<file path="src/rtl/nand_chain_arbiter_pkg.sv">
// rtl/nand_chain_arbiter_pkg.sv - shared types and constants for the NAND-chain arbiter
package nand_chain_pkg;

  localparam int N_REQ = 4;
  localparam int OP_W  = 4;
  localparam int IDX_W = 2;

  typedef enum logic [1:0] {
    IDLE = 2'd0,
    EVAL = 2'd1,
    HOLD = 2'd2
  } state_t;

  function automatic logic [IDX_W-1:0] onehot_to_idx(input logic [N_REQ-1:0] oh);
    logic [IDX_W-1:0] idx;
    idx = '0;
    for (int i = 0; i < N_REQ; i++) begin
      if (oh[i]) idx = IDX_W'(i);
    end
    return idx;
  endfunction

endpackage

</file>
<file path="src/rtl/nand_chain_arbiter_if.sv">
// rtl/nand_chain_arbiter_if.sv - request/result bus between requesters and the arbiter
interface nand_chain_arbiter_if;
  import nand_chain_pkg::*;

  logic [N_REQ-1:0]      req;
  logic [N_REQ*OP_W-1:0] req_data;
  logic [N_REQ-1:0]      gnt;
  logic                  res_valid;
  logic                  res_data;
  logic [IDX_W-1:0]      res_id;
  logic                  res_ready;
  logic                  busy;
  logic [7:0]            op_count;

  modport master (
    output req, req_data, res_ready,
    input  gnt, res_valid, res_data, res_id, busy, op_count
  );

  modport slave (
    input  req, req_data, res_ready,
    output gnt, res_valid, res_data, res_id, busy, op_count
  );

endinterface

</file>
<file path="src/rtl/nand_chain_arbiter_rr_pick4.sv">
// rtl/nand_chain_arbiter_rr_pick4.sv - combinational round-robin picker for four requesters
module rr_pick4
  import nand_chain_pkg::*;
(
  input  logic [3:0]       req,
  input  logic [IDX_W-1:0] ptr,
  output logic [3:0]       pick,
  output logic             any
);

  logic [IDX_W-1:0] idx;

  // Search begins just after the last winner; offset 4 wraps back to ptr itself.
  always_comb begin
    pick = '0;
    any  = 1'b0;
    idx  = '0;
    for (int k = 1; k <= 4; k++) begin
      idx = ptr + IDX_W'(k);
      if (!any && req[idx]) begin
        pick[idx] = 1'b1;
        any       = 1'b1;
      end
    end
  end

endmodule

</file>
<file path="src/rtl/nand_chain_arbiter.sv">
// rtl/nand_chain_arbiter.sv - round-robin arbiter evaluating Q = ~(~(A&B&C) & D) per grant
module nand_chain_arbiter #(
  parameter int N_REQ = 4,
  parameter int OP_W  = 4
) (
  input  logic                 clk,
  input  logic                 rst,
  nand_chain_arbiter_if.slave  bus
);
  import nand_chain_pkg::IDX_W;
  import nand_chain_pkg::state_t;
  import nand_chain_pkg::IDLE;
  import nand_chain_pkg::EVAL;
  import nand_chain_pkg::HOLD;
  import nand_chain_pkg::onehot_to_idx;

  state_t           state_q, state_d;
  logic [IDX_W-1:0] ptr_q;
  logic [OP_W-1:0]  ops_q;
  logic [IDX_W-1:0] id_q;
  logic [N_REQ-1:0] pick;
  logic             any;
  logic [IDX_W-1:0] pick_idx;

  rr_pick4 u_pick (
    .req  (bus.req),
    .ptr  (ptr_q),
    .pick (pick),
    .any  (any)
  );

  assign pick_idx = onehot_to_idx(pick);
  assign bus.busy = (state_q != IDLE);

  always_ff @(posedge clk) begin
    if (rst) state_q <= IDLE;
    else     state_q <= state_d;
  end

  always_comb begin
    state_d = state_q;
    case (state_q)
      IDLE:    if (any) state_d = EVAL;
      EVAL:    state_d = HOLD;
      HOLD:    if (bus.res_ready) state_d = IDLE;
      default: state_d = IDLE;
    endcase
  end

  // ptr resets to 3 so requester 0 is the first candidate searched.
  always_ff @(posedge clk) begin
    if (rst) begin
      bus.gnt       <= '0;
      bus.res_valid <= 1'b0;
      bus.res_data  <= 1'b0;
      bus.res_id    <= '0;
      bus.op_count  <= '0;
      ptr_q         <= IDX_W'(3);
      ops_q         <= '0;
      id_q          <= '0;
    end else begin
      bus.gnt <= '0;
      case (state_q)
        IDLE: begin
          if (any) begin
            bus.gnt <= pick;
            ops_q   <= bus.req_data[pick_idx*OP_W +: OP_W];
            id_q    <= pick_idx;
          end
        end
        EVAL: begin
          bus.res_data  <= ~(~(ops_q[3] & ops_q[2] & ops_q[1]) & ops_q[0]);
          bus.res_id    <= id_q;
          bus.res_valid <= 1'b1;
        end
        HOLD: begin
          if (bus.res_ready) begin
            bus.res_valid <= 1'b0;
            ptr_q         <= bus.res_id;
            if (bus.op_count != 8'hFF) bus.op_count <= bus.op_count + 8'd1;
          end
        end
        default: ;
      endcase
    end
  end

endmodule

</file>
<file path="src/flat_wrapper.sv">
// flat-port wrapper written by rule: the top's interface ports become plain ports
module nand_chain_arbiter_flat import nand_chain_pkg::IDX_W; import nand_chain_pkg::state_t; import nand_chain_pkg::IDLE; import nand_chain_pkg::EVAL; import nand_chain_pkg::HOLD; import nand_chain_pkg::onehot_to_idx;
#(
  parameter int N_REQ = 4,
  parameter int OP_W  = 4
)
  (clk, rst, bus_req, bus_req_data, bus_res_ready, bus_gnt, bus_res_valid, bus_res_data, bus_res_id, bus_busy, bus_op_count);
  nand_chain_arbiter_if bus_i ();
  input  logic clk;
  input  logic rst;
  input wire logic [$bits(bus_i.req)-1:0] bus_req;
  input wire logic [$bits(bus_i.req_data)-1:0] bus_req_data;
  input wire logic [$bits(bus_i.res_ready)-1:0] bus_res_ready;
  output wire logic [$bits(bus_i.gnt)-1:0] bus_gnt;
  output wire logic [$bits(bus_i.res_valid)-1:0] bus_res_valid;
  output wire logic [$bits(bus_i.res_data)-1:0] bus_res_data;
  output wire logic [$bits(bus_i.res_id)-1:0] bus_res_id;
  output wire logic [$bits(bus_i.busy)-1:0] bus_busy;
  output wire logic [$bits(bus_i.op_count)-1:0] bus_op_count;
  assign bus_i.req = bus_req;
  assign bus_i.req_data = bus_req_data;
  assign bus_i.res_ready = bus_res_ready;
  assign bus_gnt = bus_i.gnt;
  assign bus_res_valid = bus_i.res_valid;
  assign bus_res_data = bus_i.res_data;
  assign bus_res_id = bus_i.res_id;
  assign bus_busy = bus_i.busy;
  assign bus_op_count = bus_i.op_count;
  nand_chain_arbiter #(.N_REQ(N_REQ), .OP_W(OP_W)) u_core (.clk(clk), .rst(rst), .bus(bus_i));
endmodule
</file>
<file path="config.mk">
export PLATFORM = ihp-sg13g2
export DESIGN_NAME = nand_chain_arbiter_flat
export DESIGN_NICKNAME = d
export VERILOG_FILES = /design/src/rtl/nand_chain_arbiter_pkg.sv /design/src/rtl/nand_chain_arbiter_if.sv /design/src/rtl/nand_chain_arbiter_rr_pick4.sv /design/src/rtl/nand_chain_arbiter.sv /design/src/flat_wrapper.sv
export SDC_FILE = /design/constraint.sdc
export NUM_CORES = 1
export LEC_CHECK = 0
export ABC_AREA = 0
export BUFFER_PORTS_ARGS = -buffer_cell sg13g2_buf_2
export CAP_MARGIN = 10
export CORE_ASPECT_RATIO = 1.1
export CORE_MARGIN = 24
export CORE_UTILIZATION = 50
export CTS_BUF_LIST = sg13g2_buf_16
export DETAILED_ROUTE_END_ITERATION = 6
export HOLD_SLACK_MARGIN = 0.12
export PLACE_DENSITY = 0.77
export RECOVER_POWER = 50
export SLEW_MARGIN = 20
export SYNTH_ARGS = -nofsm -noshare
export SYNTH_HDL_FRONTEND = slang
export SYNTH_HIERARCHICAL = 1
export SYNTH_SLANG_ARGS = --single-unit
</file>
<file path="constraint.sdc">
create_clock -name clk -period 1.21 [get_ports clk]
set_input_delay 0.121 -clock clk [delete_from_list [all_inputs] [get_ports clk]]
set_output_delay 0.121 -clock clk [all_outputs]
set_load 0.02 [all_outputs]
</file>
-- After elaboration in Yosys (flattened, before gate mapping)
Cells that the tools add are included.
- add/subtract/negate cells: 4
- $mul: 0
- div/mod/pow operators: 0
- magnitude comparators: 8
- equal/unequal tests: 5
- shift-type cells: 1
- multiplexer cells: 32
- bitwise gates (word level): 10
- reductions and logical operators: 19
- operator list (cell ; number):
    $mux W4 ; 4
    $shiftx A16 B5 Y4 ; 1
    $mux W1 ; 14
    $lt A2 B3 Y1 const B ; 4
    $or A4 B4 Y4 ; 3
    $add A8 B1 Y8 const B ; 1
    $bmux W1 S2 ; 4
    $demux W1 S2 ; 4
    $ge A2 B1 Y1 const B ; 4
    $mux W2 ; 4
    $ne A8 B8 Y1 const B ; 1
    $reduce_and A2 Y1 ; 4
    $logic_and A1 B1 Y1 ; 7
    $pmux W2 S3 ; 1
    $add A2 B2 Y2 const B ; 2
    $not A1 Y1 ; 4
    $reduce_bool A2 Y1 ; 2
    $and A1 B1 Y1 ; 3
    $logic_not A1 Y1 ; 3
    $reduce_and A3 Y1 ; 1
    $reduce_or A3 Y1 ; 1
    $add A2 B1 Y2 const B ; 1
    $eq A2 B1 Y1 const B ; 1
    $eq A2 B2 Y1 const B ; 1
    4 further kinds ; 4
- register bits after elaboration: 26
- latch bits: 0
- memory bits (writable): 0
- bits in read-only memories: 0
- input port bits: 23
- memories kept: 0

-- Depth between registers and ports, before layout
Gate-level depths: netlist of run 1.
- depth in word-level cells: 17
- mapped depth: 7

-- Hierarchy
Netlist of run 1, hierarchy kept.
- by module, submodules not included (module ; times used ; cells each ; area each (um^2) ; seq. area each (um^2)):
    nand_chain_arbiter ; 1 ; 134 ; 2268.0 ; 1273.7
    rr_pick4 ; 1 ; 24 ; 201.4 ; 0.0

-- Worst setup path before layout of run 1
OpenSTA, ideal clock, no wires.
- path kind: register to register
- start point: register u_core.ptr_q[1]
- end point: register u_core.ops_q[0]
- arrival: 0.932 ns
- data required time: 1.077 ns
- setup slack: 0.145 ns
- cell stages (with the launch flop): 6
- path buffers: 0
- period minus slack after synthesis: 1.065 ns
- cell sequence: dfrbpq_1 a21oi_1 o21ai_1 mux2_1 o21ai_1 a221oi_1
- longest elaborated chain between the ends: 17
- elaborated cells on any way between the ends: 53
- classes of those cells: add/sub: 3; order compare: 8; shift: 1; mux: 27; bitwise: 3; reduce/logical: 11
- ends and longest elaborated chain (element ; RTL line ; source):
    from (decl) ; nand_chain_arbiter.sv:18 ; logic [IDX_W-1:0] ptr_q;
    from (signal assigned) ; nand_chain_arbiter.sv:79 ; ptr_q <= bus.res_id;
    branches (longest 12 deep; another with $lt A2 B3 Y1) ; -- ;
    $mux W4 (*) ; nand_chain_arbiter_rr_pick4.sv:20 ; if (!any && req[idx]) begin
    via u_core.pick[1] ; nand_chain_arbiter.sv:21 ; logic [N_REQ-1:0] pick;
    $mux W1 (*) ; nand_chain_arbiter_pkg.sv:18 ; if (oh[i]) idx = IDX_W'(i);
    $mux W2 (*) (2 in series) ; nand_chain_arbiter_pkg.sv:18 ;
    $shiftx A16 B5 Y4 (*) ; nand_chain_arbiter.sv:67 ; ops_q <= bus.req_data[pick_idx*OP_W +: OP_W];
    to (signal assigned) ; nand_chain_arbiter.sv:67 ;
    to (decl) ; nand_chain_arbiter.sv:19 ; logic [OP_W-1:0] ops_q;
Mark *: on every way through the listed nets, which the timed path passes. The select of a mux whose other input is x is not followed.
A chain may end at the register's enable or synchronous reset.

-- Final worst setup path of run 1
Ends and elaborated chain as after synthesis.

==> impl_results.md, run 1 <==
* Outcome: finished clean
* Fraction of layout cells with a size suffix above 1 at approximately 16%
* Seq/Total Area, Yosys at 51.6%
* Clock tree buffer depth at 2
* Leakage at 93.5 nW
* Pins over their fanout limit at 0
* Ant diodes at 0
* ANT nets after route at 0
* Worst skew pair latency at 0.13 ns
* Initial antenna violation count at 0
* Slowest stage delay, CP at 0.21 ns
* Worst-case reg-to-reg path depth at 7
* Slowest cell on crit path: dfrbpq_2
* Fin. max-slew vios at 0
* RSZ-0062 raised after global routing: no
* H-tree levels at 2
* Final Cycle Share at 92.5%
* Hold endpoint: u_core/ops_q[2]$_SDFFE_PP0P_
* # IOs at 40
* Synthesized flop and latch total at 26
* Vias at ~1300
* Min-delay worst type: input pin to flip-flop
* Syn Inst Count at 158
* Crit. End Element: flip-flop
* Core Area at 4540 um2
* Layout area overhead at 33.0%
* Final Hold Viols at 0
* Pwr dens at 705 nW/um2
* Post-synth top cells: dfrbpq_1, a21oi_1, o21ai_1
* Final net count at 261
* Most used DFF post-synth: dfrbpq_1
* XOR/XNOR share of the synthesized area at 0%
* Mapped Avg Cell Area at 15.6 um2
* Kind of critical path: flip-flop to flip-flop
* Dpl ws at -0.0313 ns
* R2R setup slack at 0.09 ns
* HP Start: bus_req_data[14]
* Tap Cells at 0
* R2R Path Start: u_core/ptr_q[1]$_SDFFE_PP1P_
* Hold Crit Depth at 3
* Hold-fix buffers at CTS at 0
* Placed Cells at 225
* Largest area contributor in the netlist: dfrbpq_1
* RR Endpoint: u_core/ops_q[0]$_SDFFE_PP0P_
* CTS Buf Count at 5
* Largest net degree at the start of global routing at 9
* Simple-gate portion of the synthesized area at 23.6%
* Die height at 122 um
* Worst setup margin at 0.0902 ns
* Avg WL per Cell at between 20 and 25 um
* First DRT Iteration DRCs at 98
* Critical path peak fanout at 8
* Crit start category: flip-flop
* Combinational family with the most area after synthesis: simple AND/OR/NAND/NOR gates
* # rows at 18
* PortBufs at 39
* Max-Cap Viols at 0
* GRT Total Usage at about 5.6%
* DPL Wire Length at 4410 um
* Compound-cell area share of the yosys netlist at 16.2%
* Root Driver: buf_16
* Initial Util at 54.4%
* Cell Chain, Critical Path: o21ai_1 > nand3_1 > o21ai_1 > buf_2 > mux2_1 > o21ai_1 > a221oi_1
* Most common cell on crit path: o21ai_1
* Number of global-route vias before repair at between 1000 and 1500
* Cell area after synthesis at around 2500 um2
* TritonCTS clock tree: done
* Finish-stage setup viols at 0
* Fin util at 72.3%
* Clock transition at path regs at 0.02 ns
* Clock Skew at 0.00168 ns
* Global route total overflow at 0
* Drt first pass iters at 4
* Global-route wire length before repair at 8510 um
* Worst-margin pin slew at 0.194 ns
* Gpl congestion at about 0.47
* Chip width at 115 um
* Max frequency at 0.893 GHz
* Rel. slew slack at 92.3%
* Routed WL at 5480 um
* Yosys top cell area share at approximately half
* Synth warn at 5
* Peak VDD IR at 0.0148 V
* Minimum clock period at 1.12 ns
* Fin cells at ~240
* Critical path data required time at 1.21 ns
* Post-synthesis mux area share at 3.67%
* Top post-synthesis cells by area: dfrbpq_1, a21oi_1, o21ai_1, mux2_1, nor3_1
* Via density per instance at 5.61
* CP Data Arrival Time at ~1.1 ns
* Synth unique cells at 24
* TritonCTS sink count at 26
* DRC Markers at 0
* Top-count cell post-synth: dfrbpq_1
* Die area at 14000 um2
## stage by stage
stage	instance area [um2]	hold WS [ns]	setup TNS [ns]	power [mW]
floorplan	2650	0.261	0	1.39
global placement	3020	0.296	0	1.46
detailed placement	3020	0.292	-0.0536	1.47
CTS	3270	0.216	0	2.32
global route	3280	0.229	0	2.39
finish	3280	0.219	0	2.32
## cell usage in the layout, fill, tap and decap left out, types with 3 or more instances in the layout
| cell type | Yosys | layout |
|---|---|---|
| and2_1 | 8 | 8 |
| dfrbpq_1 | 26 | 25 |
| buf_2 | 0 | 26 |
| buf_16 | 0 | 5 |
| mux2_1 | 5 | 5 |
| nand2_1 | 10 | 10 |
| nor2_1 | 11 | 11 |
| tiehi | 1 | 26 |
| a21oi_1 | 24 | 23 |
| buf_1 | 4 | 27 |
| nor3_1 | 10 | 10 |
| nand3_1 | 5 | 5 |
| nand2b_1 | 3 | 3 |
| inv_1 | 13 | 15 |
| nor2_2 | 4 | 4 |
| nor2b_1 | 7 | 7 |
| o21ai_1 | 17 | 17 |
## critical path: cells and delay by family (launching register included)
kind / cells / cell delay (ns)
AND/OR/NAND/NOR: 1 / 0.12
multiplexers: 1 / 0.18
AO/OA/AOI/OAI: 4 / 0.32
buffers and inverters: 1 / 0.15
flip-flops: 1 / 0.21
## report_power, final
group / internal [mW] / switching (mW) / total, mW
sequential: 1.23 / 0.0218 / 1.25
clock: 0.606 / 0.239 / 0.846
combinational: 0.0878 / 0.131 / 0.219
## kinds of logic (layout without fill, tap and decap cells)
| group | after synthesis | in the layout |
|---|---|---|
| other cells | 1 | 26 |
| compound gates | 43 | 43 |
| simple gates | 65 | 65 |
| mux | 5 | 5 |
| flops | 26 | 26 |
| buf+inv | 18 | 73 |
## per-layer routing
metal   vias up  wire length (um)  track usage, %
Metal3       51              1890            6.91
Metal2      582              3340            16.4
Metal5        -                 0               0
Metal4        0               259           0.104
Metal1      701                 -               -
## flip-flops by register name, indices dropped and copies added (netlist names)
signal,cells
u_core/ptr_q,2
u_core/bus.gnt,4
u_core/state_q,2
u_core/id_q,2
u_core/bus.res_data,1
u_core/bus.op_count,8
u_core/bus.res_valid,1
u_core/ops_q,4
u_core/bus.res_id,2
## layout make-up
type / instances / area, um2
inverters: 13 / 70.8
tie cells: 26 / 189
repair buffers: 53 / 432
flip-flops and latches: 26 / 1280
multi-input cells: 113 / 1080
clock buffers: 5 / 227
clock inverters: 2 / 10.9
fillers: 241 / 1260
## how the worst max path moves through the flow
stage	start	end	slack, ns	cells after the start
after detailed placement	u_core/ptr_q[1]$_SDFFE_PP1P_	u_core/ops_q[0]$_SDFFE_PP0P_	-0.03	5
after global placement	u_core/ptr_q[1]$_SDFFE_PP1P_	u_core/ops_q[0]$_SDFFE_PP0P_	0.06	5
final	u_core/ptr_q[1]$_SDFFE_PP1P_	u_core/ops_q[0]$_SDFFE_PP0P_	0.09	7
after CTS	u_core/ptr_q[1]$_SDFFE_PP1P_	u_core/ops_q[2]$_SDFFE_PP0P_	0.002	8
after global routing	u_core/ptr_q[1]$_SDFFE_PP1P_	u_core/ops_q[3]$_SDFFE_PP0P_	0.005	7
after floorplan	u_core/ptr_q[1]$_SDFFE_PP1P_	u_core/ops_q[0]$_SDFFE_PP0P_	0.14	5
## timing repair
action | 4_1_cts | 5_1_grt
endpoints found under the setup margin | 4 | 6
resized for setup | 0 | 5
pin swaps | 1 | 1
setup buffers | 2 | 4
Note: power is estimated with default switching activity, not from simulation.
==> run 2, diff against run 1 <==
- ABC_AREA: 0 -> 1
- PLACE_DENSITY: 0.77 -> 0.75
==> run 2 against run 1 <==
Clock power is 2.5% higher. The run now ends with negative setup slack unresolved. Synthesized cell count grew 50%. Count of clock-buffer cells in the layout is the same. Critical endpoint unchanged. Synthesized area rose by 22%. Critical path type unchanged. Highest routed layer unchanged.
==> impl_results.md, run 2 <==
* First DRT Iteration DRCs at 119 (was 98)
* Min-delay worst type: input pin to flip-flop (unchanged)
* Top flop regs: u_core/bus.op_count x8, u_core/bus.gnt x4, u_core/ops_q x4 (unchanged)
* Synthesized flop and latch total at 26 (unchanged)
* Synth unique cells at 22 (was 24)
* WP depth at 12 (was 7)
* Fin util at 77.3% (was 72.3%)
* Seq/Total Area, Yosys at 42.1% (was 51.6%)
* Ant diodes at 0 (unchanged)
* Number of global-route vias before repair at 1803 (was 1271)
* Failing checks: negative setup slack
* RR Endpoint: u_core/ops_q[0]$_SDFFE_PP0P_ (unchanged)
* R2R setup slack at -0.28 ns (was 0.09 ns)
* Clock Skew at 0.00107 ns (was 0.00168 ns)
* Leakage at 105 nW (was 93.5 nW)
* Biggest register: u_core/bus.op_count (unchanged)
* Max-Cap Viols at 0 (unchanged)
* Global-route wire length before repair at 10500 um (was 8510 um)
* Placed Cells at 347 (was 225)
* H-tree levels at 2 (unchanged)
* Top-count cell post-synth: nand2_1 (was dfrbpq_1)
* Yosys top cell area share at 42.1% (was 51.6%)
* Initial antenna violation count at 0 (unchanged)
* Metal2 WL at 3580 um (was 3340 um)
* ANT nets after route at 0 (unchanged)
* Tap Cells at 0 (unchanged)
* Crit. End Element: flip-flop (unchanged)
* Drt first pass iters at 4 (unchanged)
* Slowest stage delay, CP at 0.24 ns (was 0.21 ns)
* Post-route setup TNS at -1.80 ns (was 0 ns)
* # IOs at 40 (unchanged)
* Fin. max-slew vios at 0 (unchanged)
* Most common cell after layout, fill and taps aside: buf_1 (unchanged)
* Final net count at 385 (was 261)
* Gpl congestion at 0.533 (was 0.472)
* Final Cycle Share at 123% (was 92.5%)
* Global route total overflow at 0 (unchanged)
* Die area at 15800 um2 (was 14000 um2)
* Fraction of layout cells with a size suffix above 1 at 21.5% (was 16.0%)
* Largest net degree at the start of global routing at 9 (unchanged)
* CP top delay family: simple AND/OR/NAND/NOR gates (was compound AO/OA/AOI/OAI gates)
* Clock transition at path regs at 0.02 ns (about the same)
* Pins over their fanout limit at 0 (unchanged)
* Pwr Total at 2.70 mW (was 2.32 mW)
* Max reg flops at 8 (unchanged)
* Critical Path Source: u_core/ptr_q[0]$_SDFFE_PP1P_ (was u_core/ptr_q[1]$_SDFFE_PP1P_)
* Cell area after synthesis at 3020 um2 (was 2470 um2)
* Worst hold margin at 0.159 ns (was 0.219 ns)
* Fin cells at 363 (was 238)
* Max frequency at 0.673 GHz (was 0.893 GHz)
* Worst Setup EP: u_core/ops_q[0]$_SDFFE_PP0P_ (unchanged)
* Layout area overhead at 42.9% (was 33.0%)
* GRT Total Usage at 5.91% (was 5.57%)
* Worst skew pair latency at 0.14 ns (was 0.13 ns)
* Root Driver: buf_16 (unchanged)
* Area of the multi-input gates at 1530 um2 (was 1080 um2)
* Synth warn at 5 (unchanged)
* Most frequent cells in the layout: buf_1, nand2_1, inv_1 (was buf_1, buf_2, tiehi)
* Chip width at 122 um (was 115 um)
* Die height at 130 um (was 122 um)
* Critical path peak fanout at 8 (unchanged)
* Avg WL per Cell at 18.4 um (was 23.0 um)
* Metal3 routed WL at 2840 um (was 1890 um)
* # rows at 20 (was 18)
* Minimum clock period at 1.49 ns (was 1.12 ns)
* Pwr dens at 624 nW/um2 (was 705 nW/um2)
* Kind of critical path: flip-flop to flip-flop (unchanged)
* Critical path data required time at 1.23 ns (was 1.21 ns)
* Crit start category: flip-flop (unchanged)
* Peak VDD IR at 0.00532 V (was 0.0148 V)
* Post-route cell area at 4320 um2 (was 3280 um2)
* Clock tree buffer depth at 2 (unchanged)
* Post-synth top cells: nand2_1, inv_1, a21oi_1 (was dfrbpq_1, a21oi_1, o21ai_1)
* Core Area at 5590 um2 (was 4540 um2)
* Dpl ws at -0.262 ns (was -0.0313 ns)
* Metal4 WL at 254 um (was 259 um)
* CTS Buf Count at 5 (unchanged)
* DPL Wire Length at 4920 um (was 4410 um)
* Initial Util at 54.1% (was 54.4%)
* RSZ-0062 raised after global routing: yes (was no)
* Number of fill cells at 270 (was 241)
* Finish-stage setup viols at 10 (was 0)
* Final Hold Viols at 0 (unchanged)
* Worst setup margin at -0.275 ns (was 0.0902 ns)
* PortBufs at 39 (unchanged)
* CP Buf/Inv Count at 3 (was 1)
* Area post-placement at 3880 um2 (was 3020 um2)
* Worst-margin pin slew at 0.268 ns (was 0.194 ns)
* Seq. cell area at 1280 um2 (about the same)
* Syn Inst Count at 237 (was 158)
* CP Data Arrival Time at 1.50 ns (was 1.12 ns)
* DRC Markers at 0 (unchanged)
* TritonCTS clock tree: done (unchanged)
* Vias at 1870 (was 1334)
* Routed WL at 6670 um (was 5480 um)
* TritonCTS sink count at 26 (unchanged)
* Mapped Avg Cell Area at 12.8 um2 (was 15.6 um2)
* Cell Chain, Critical Path: xnor2_1 > nand2_1 > o21ai_1 > buf_4 > nand4_1 > nand2_2 > inv_4 > a21oi_2 > buf_8 > o21ai_1 > nand2_1 > a21oi_1 (was o21ai_1 > nand3_1 > o21ai_1 > buf_2 > mux2_1 > o21ai_1 > a221oi_1)
* Rel. slew slack at 89.3% (was 92.3%)
* Worst-case reg-to-reg path depth at 12 (was 7)
* Largest area contributor in the netlist: dfrbpq_1 (unchanged)
* Most used DFF post-synth: dfrbpq_1 (unchanged)
* Outcome: complete, but fails checks (was finished clean)
* Via density per instance at 5.15 (was 5.61)
* Top post-synthesis cells by area: dfrbpq_1, nand2_1, a21oi_1, o21ai_1, inv_1 (was dfrbpq_1, a21oi_1, o21ai_1, mux2_1, nor3_1)
* R2R Path Start: u_core/ptr_q[0]$_SDFFE_PP1P_ (was u_core/ptr_q[1]$_SDFFE_PP1P_)
* Slowest cell on crit path: dfrbpq_2 (unchanged)
-- run 2: changes by cell type after synthesis, sizes merged, moves of 4 or more --
| cell | before | now |
|---|---|---|
| a21oi | 24 | 29 |
| and2 | 8 | 0 |
| inv | 13 | 40 |
| mux2 | 5 | 1 |
| nand2 | 11 | 61 |
| nand3 | 5 | 11 |
| nand4 | 1 | 5 |
| o21ai | 17 | 24 |
-- run 2: how the worst min path moves through the flow --
stage	depth (start not counted)	start	endpoint	slack (ns)
2_1_floorplan	1	rst	u_core/state_q[0]$_SDFFE_PP0P_	0.19
3_3_place_gp	2	u_core/id_q[1]$_SDFFE_PP0P_	u_core/bus.res_id[1]$_SDFFE_PP0P_	0.28
3_5_place_dp	2	u_core/id_q[1]$_SDFFE_PP0P_	u_core/bus.res_id[1]$_SDFFE_PP0P_	0.28
4_1_cts	2	rst	u_core/state_q[1]$_SDFFE_PP0P_	0.16
5_1_grt	2	rst	u_core/state_q[1]$_SDFFE_PP0P_	0.17
6_report	2	rst	u_core/state_q[1]$_SDFFE_PP0P_	0.16
-- run 2: cell type report --
cell class / count / share of cell area (%)
multi-input cells: 165 / 35.5
flip-flops and latches: 26 / 29.6
repair buffers: 98 / 19.5
inverters: 40 / 5.42
clock buffers: 5 / 5.25
tie cells: 26 / 4.37
clock inverters: 3 / 0.378
-- run 2: logic make-up (layout without fill, tap and decap cells) --
logic type | Yosys count | in the layout | share of synthesized area (%)
AND/OR/NAND/NOR | 107 | 107 | 28.9
AO/OA/AOI/OAI | 53 | 53 | 15.9
buffers and inverters | 45 | 146 | 10.3
flip-flops | 26 | 26 | 42.1
XOR/XNOR | 4 | 4 | 1.92
other | 1 | 26 | 0.240
multiplexers | 1 | 1 | 0.600
-- run 2: per-layer routing --
| metal | vias up | track usage [%] | part of all wire, % |
|---|---|---|---|
| Metal1 | 1004 | - | - |
| Metal2 | 816 | 15.1 | 54 |
| Metal3 | 50 | 9.10 | 43 |
| Metal4 | 0 | 0.152 | 3.8 |
| Metal5 | - | 0 | 0 |
-- run 2: worst reg2reg max path: stages (launching register included) --
cell	delay, ns
dfrbpq_2	0.24
xnor2_1	0.16
nand2_1	0.09
o21ai_1	0.06
buf_4	0.15
nand4_1	0.17
nand2_2	0.09
inv_4	0.04
a21oi_2	0.09
buf_8	0.10
o21ai_1	0.07
nand2_1	0.05
a21oi_1	0.05
-- run 2: power by group --
| group | internal (mW) | switching, mW |
|---|---|---|
| clock network | 0.609 | 0.258 |
| registers | 1.27 | 0.0298 |
| logic | 0.227 | 0.303 |
| total | 2.11 | 0.590 |
-- run 2: repair_timing --
action                     4_1_cts  5_1_grt
setup endpoints to repair       10       11
setup buffers                    6        7
hold buffers                     0        0
pin swaps                       14       20
gates resized for setup         23       15
==> run 3, diff against run 2 <==
- BUFFER_PORTS_ARGS: -buffer_cell sg13g2_buf_2 -> -buffer_cell sg13g2_buf_4
==> run 3 against run 2 <==
The run still ends with negative setup slack unresolved. Setup slack worse by 0.011 ns. Largest cell class unchanged. Global-route usage up 0.17 points. Largest power group unchanged. First-iteration DRC count up 18%. Wire length rose by 6.4%. Design area increased by 1.6%. Core utilization rose by 1.2 points. Sequential share of layout area is 0.49 points lower.
==> impl_results.md, run 3 (synthesis gave the netlist of run 2 again) <==
* Worst-margin pin slew at 0.205 ns (was 0.268 ns)
* Switching power at 0.594 mW (was 0.590 mW)
* Largest net degree at the start of global routing at 9 (unchanged)
* Area of the multi-input gates at 1540 um2 (was 1530 um2)
* Die area at 15800 um2 (unchanged)
* Switching fraction of total power at 22.0% (was 21.9%)
* Crit. End Element: flip-flop (unchanged)
* Max reg flops at 8 (unchanged)
* Metal3 routed WL at 2880 um (was 2840 um)
* CP Data Arrival Time at 1.51 ns (was 1.50 ns)
* DPL Wire Length at 5240 um (was 4920 um)
* Die height at 130 um (unchanged)
* Root Driver: buf_16 (unchanged)
* Top flop regs: u_core/bus.op_count x8, u_core/bus.gnt x4, u_core/ops_q x4 (unchanged)
* Worst setup margin at -0.287 ns (was -0.275 ns)
* Number of global-route vias before repair at 1778 (was 1803)
* Clock network fraction of total power at 31.9% (was 32.2%)
* Fin. max-slew vios at 0 (unchanged)
* Final Cycle Share at 124% (was 123%)
* Highest routed layer: Metal5 (was Metal4)
* Core Area at 5590 um2 (unchanged)
* Outcome: complete, but fails checks (unchanged)
* Final Hold Viols at 0 (unchanged)
* Biggest register: u_core/bus.op_count (unchanged)
* Critical path peak fanout at 8 (unchanged)
* Pwr dens at 615 nW/um2 (was 624 nW/um2)
* GRT Total Usage at 6.08% (was 5.91%)
* RSZ-0062 raised after global routing: yes (unchanged)
* Clock tree buffer depth at 2 (unchanged)
* Max-Cap Viols at 0 (unchanged)
* Internal power at 2.10 mW (was 2.11 mW)
* Fraction of layout cells with a size suffix above 1 at 21.4% (was 21.5%)
* CTS Buf Count at 5 (unchanged)
* Vias at 1880 (was 1870)
* Initial antenna violation count at 0 (unchanged)
* Avg WL per Cell at 19.8 um (was 18.4 um)
* Seq pwr share at 48.2% (about the same)
* # rows at 20 (unchanged)
* Seq. cell area at 1280 um2 (about the same)
* Combinational Power Share at 19.9% (was 19.7%)
* Ant diodes at 0 (unchanged)
* Minimum clock period at 1.50 ns (was 1.49 ns)
* Hold-fix buffers at CTS at 0 (unchanged)
* Global-route wire length before repair at 10600 um (was 10500 um)
* Most frequent cells in the layout: buf_1, nand2_1, inv_1 (unchanged)
* Clock Skew at 0.000924 ns (was 0.00107 ns)
* PortBufs at 39 (unchanged)
* Global route total overflow at 0 (unchanged)
* Max frequency at 0.668 GHz (was 0.673 GHz)
* Drt first pass iters at 4 (unchanged)
* Worst skew pair latency at 0.13 ns (was 0.14 ns)
* Layout area overhead at 45.1% (was 42.9%)
* Leakage at 101 nW (was 105 nW)
* Chip width at 122 um (unchanged)
* Number of fill cells at 264 (was 270)
* ANT nets after route at 0 (unchanged)
* DRC Markers at 0 (unchanged)
* Pwr Total at 2.70 mW (about the same)
* Gpl congestion at 0.531 (was 0.533)
* Finish-stage setup viols at 11 (was 10)
* Final net count at 382 (was 385)
* Failing checks: negative setup slack (unchanged)
* Via density per instance at 5.24 (was 5.15)
* Min-delay worst type: input pin to flip-flop (unchanged)
* Most common cell after layout, fill and taps aside: buf_1 (unchanged)
* # IOs at 40 (unchanged)
* First DRT Iteration DRCs at 140 (was 119)
* H-tree levels at 2 (unchanged)
* Peak VDD IR at 0.00537 V (was 0.00532 V)
* Pins over their fanout limit at 0 (unchanged)
* Kind of critical path: flip-flop to flip-flop (unchanged)
* TritonCTS sink count at 26 (unchanged)
* Rel. slew slack at 91.8% (was 89.3%)
* Metal2 WL at 3950 um (was 3580 um)
* Metal4 WL at 260 um (was 254 um)
* Critical path data required time at 1.22 ns (was 1.23 ns)
* Routed WL at 7100 um (was 6670 um)
* Crit start category: flip-flop (unchanged)
* Worst hold margin at 0.146 ns (was 0.159 ns)
* Clock transition at path regs at 0.02 ns (about the same)
* Initial Util at 54.1% (unchanged)
* Tap Cells at 0 (unchanged)
* TritonCTS clock tree: done (unchanged)
-- run 3: path summary, 6_finish.rpt --
| path | depth (start not counted) | slack [ns] | to | startpoint |
|---|---|---|---|---|
| worst max-delay path | 14 | -0.29 | u_core/ops_q[2]$_SDFFE_PP0P_ | u_core/ptr_q[0]$_SDFFE_PP1P_ |
| worst min-delay path | 2 | 0.15 | u_core/state_q[1]$_SDFFE_PP0P_ | rst |
| worst max register to register | 14 | -0.29 | u_core/ops_q[2]$_SDFFE_PP0P_ | u_core/ptr_q[0]$_SDFFE_PP1P_ |
| worst min register to register | 2 | 0.29 | u_core/bus.res_id[1]$_SDFFE_PP0P_ | u_core/id_q[1]$_SDFFE_PP0P_ |
-- run 3: area by class of cell --
type / instances / area share (%)
clock inverters: 2 / 0.248
clock buffers: 5 / 5.17
multi-input cells: 165 / 35.1
tie cells: 26 / 4.30
repair buffers: 95 / 20.7
flip-flops and latches: 26 / 29.1
inverters: 40 / 5.42
-- run 3: through the flow --
| stage | utilization (%) | setup TNS, ns | setup WS (ns) | std cells | instance area (um2) |
|---|---|---|---|---|---|
| 2_1_floorplan | - | -0.648 | -0.154 | 262 | 3230 |
| 3_3_place_gp | 73.0 | -1.71 | -0.238 | 345 | 4080 |
| 3_5_place_dp | 73.0 | -2.13 | -0.259 | 345 | 4080 |
| 4_1_cts | 79.0 | -2.00 | -0.243 | 356 | 4420 |
| 5_1_grt | 78.5 | -3.41 | -0.401 | 359 | 4390 |
| 6_report | 78.5 | -2.26 | -0.287 | 359 | 4390 |
-- run 3: metal layers --
metal   GRT usage, %  vias to the layer above
Metal2          16.6                      825
Metal5             0                        -
Metal1             -                      996
Metal4             0                        2
Metal3          8.66                       57
-- run 3: timing repair --
action,4_1_cts,5_1_grt
pin swaps,4,11
gates resized for setup,16,19
setup endpoints to repair,11,11
setup buffers,4,3
-- run 3: power groups by stage --
| stage | combinational [mW] | sequential (mW) | clock, mW |
|---|---|---|---|
| floorplan | 0.268 | 1.32 | 0 |
| global placement | 0.473 | 1.31 | 0 |
| detailed placement | 0.482 | 1.31 | 0 |
| CTS | 0.517 | 1.30 | 0.878 |
| global route | 0.595 | 1.30 | 0.898 |
| finish | 0.537 | 1.30 | 0.860 |
-- run 3: worst max-delay path, stage by stage, from the launching register on --
cell      delay [ns]
dfrbpq_2        0.24
xnor2_1         0.16
buf_2           0.12
nand2_2         0.05
nand2_2         0.06
buf_1           0.08
nand3_1         0.07
nand2_1         0.06
nor2_2          0.05
nand2_2         0.04
a21oi_2         0.08
buf_8           0.09
o21ai_1         0.10
nand2_1         0.09
a21oi_1         0.08
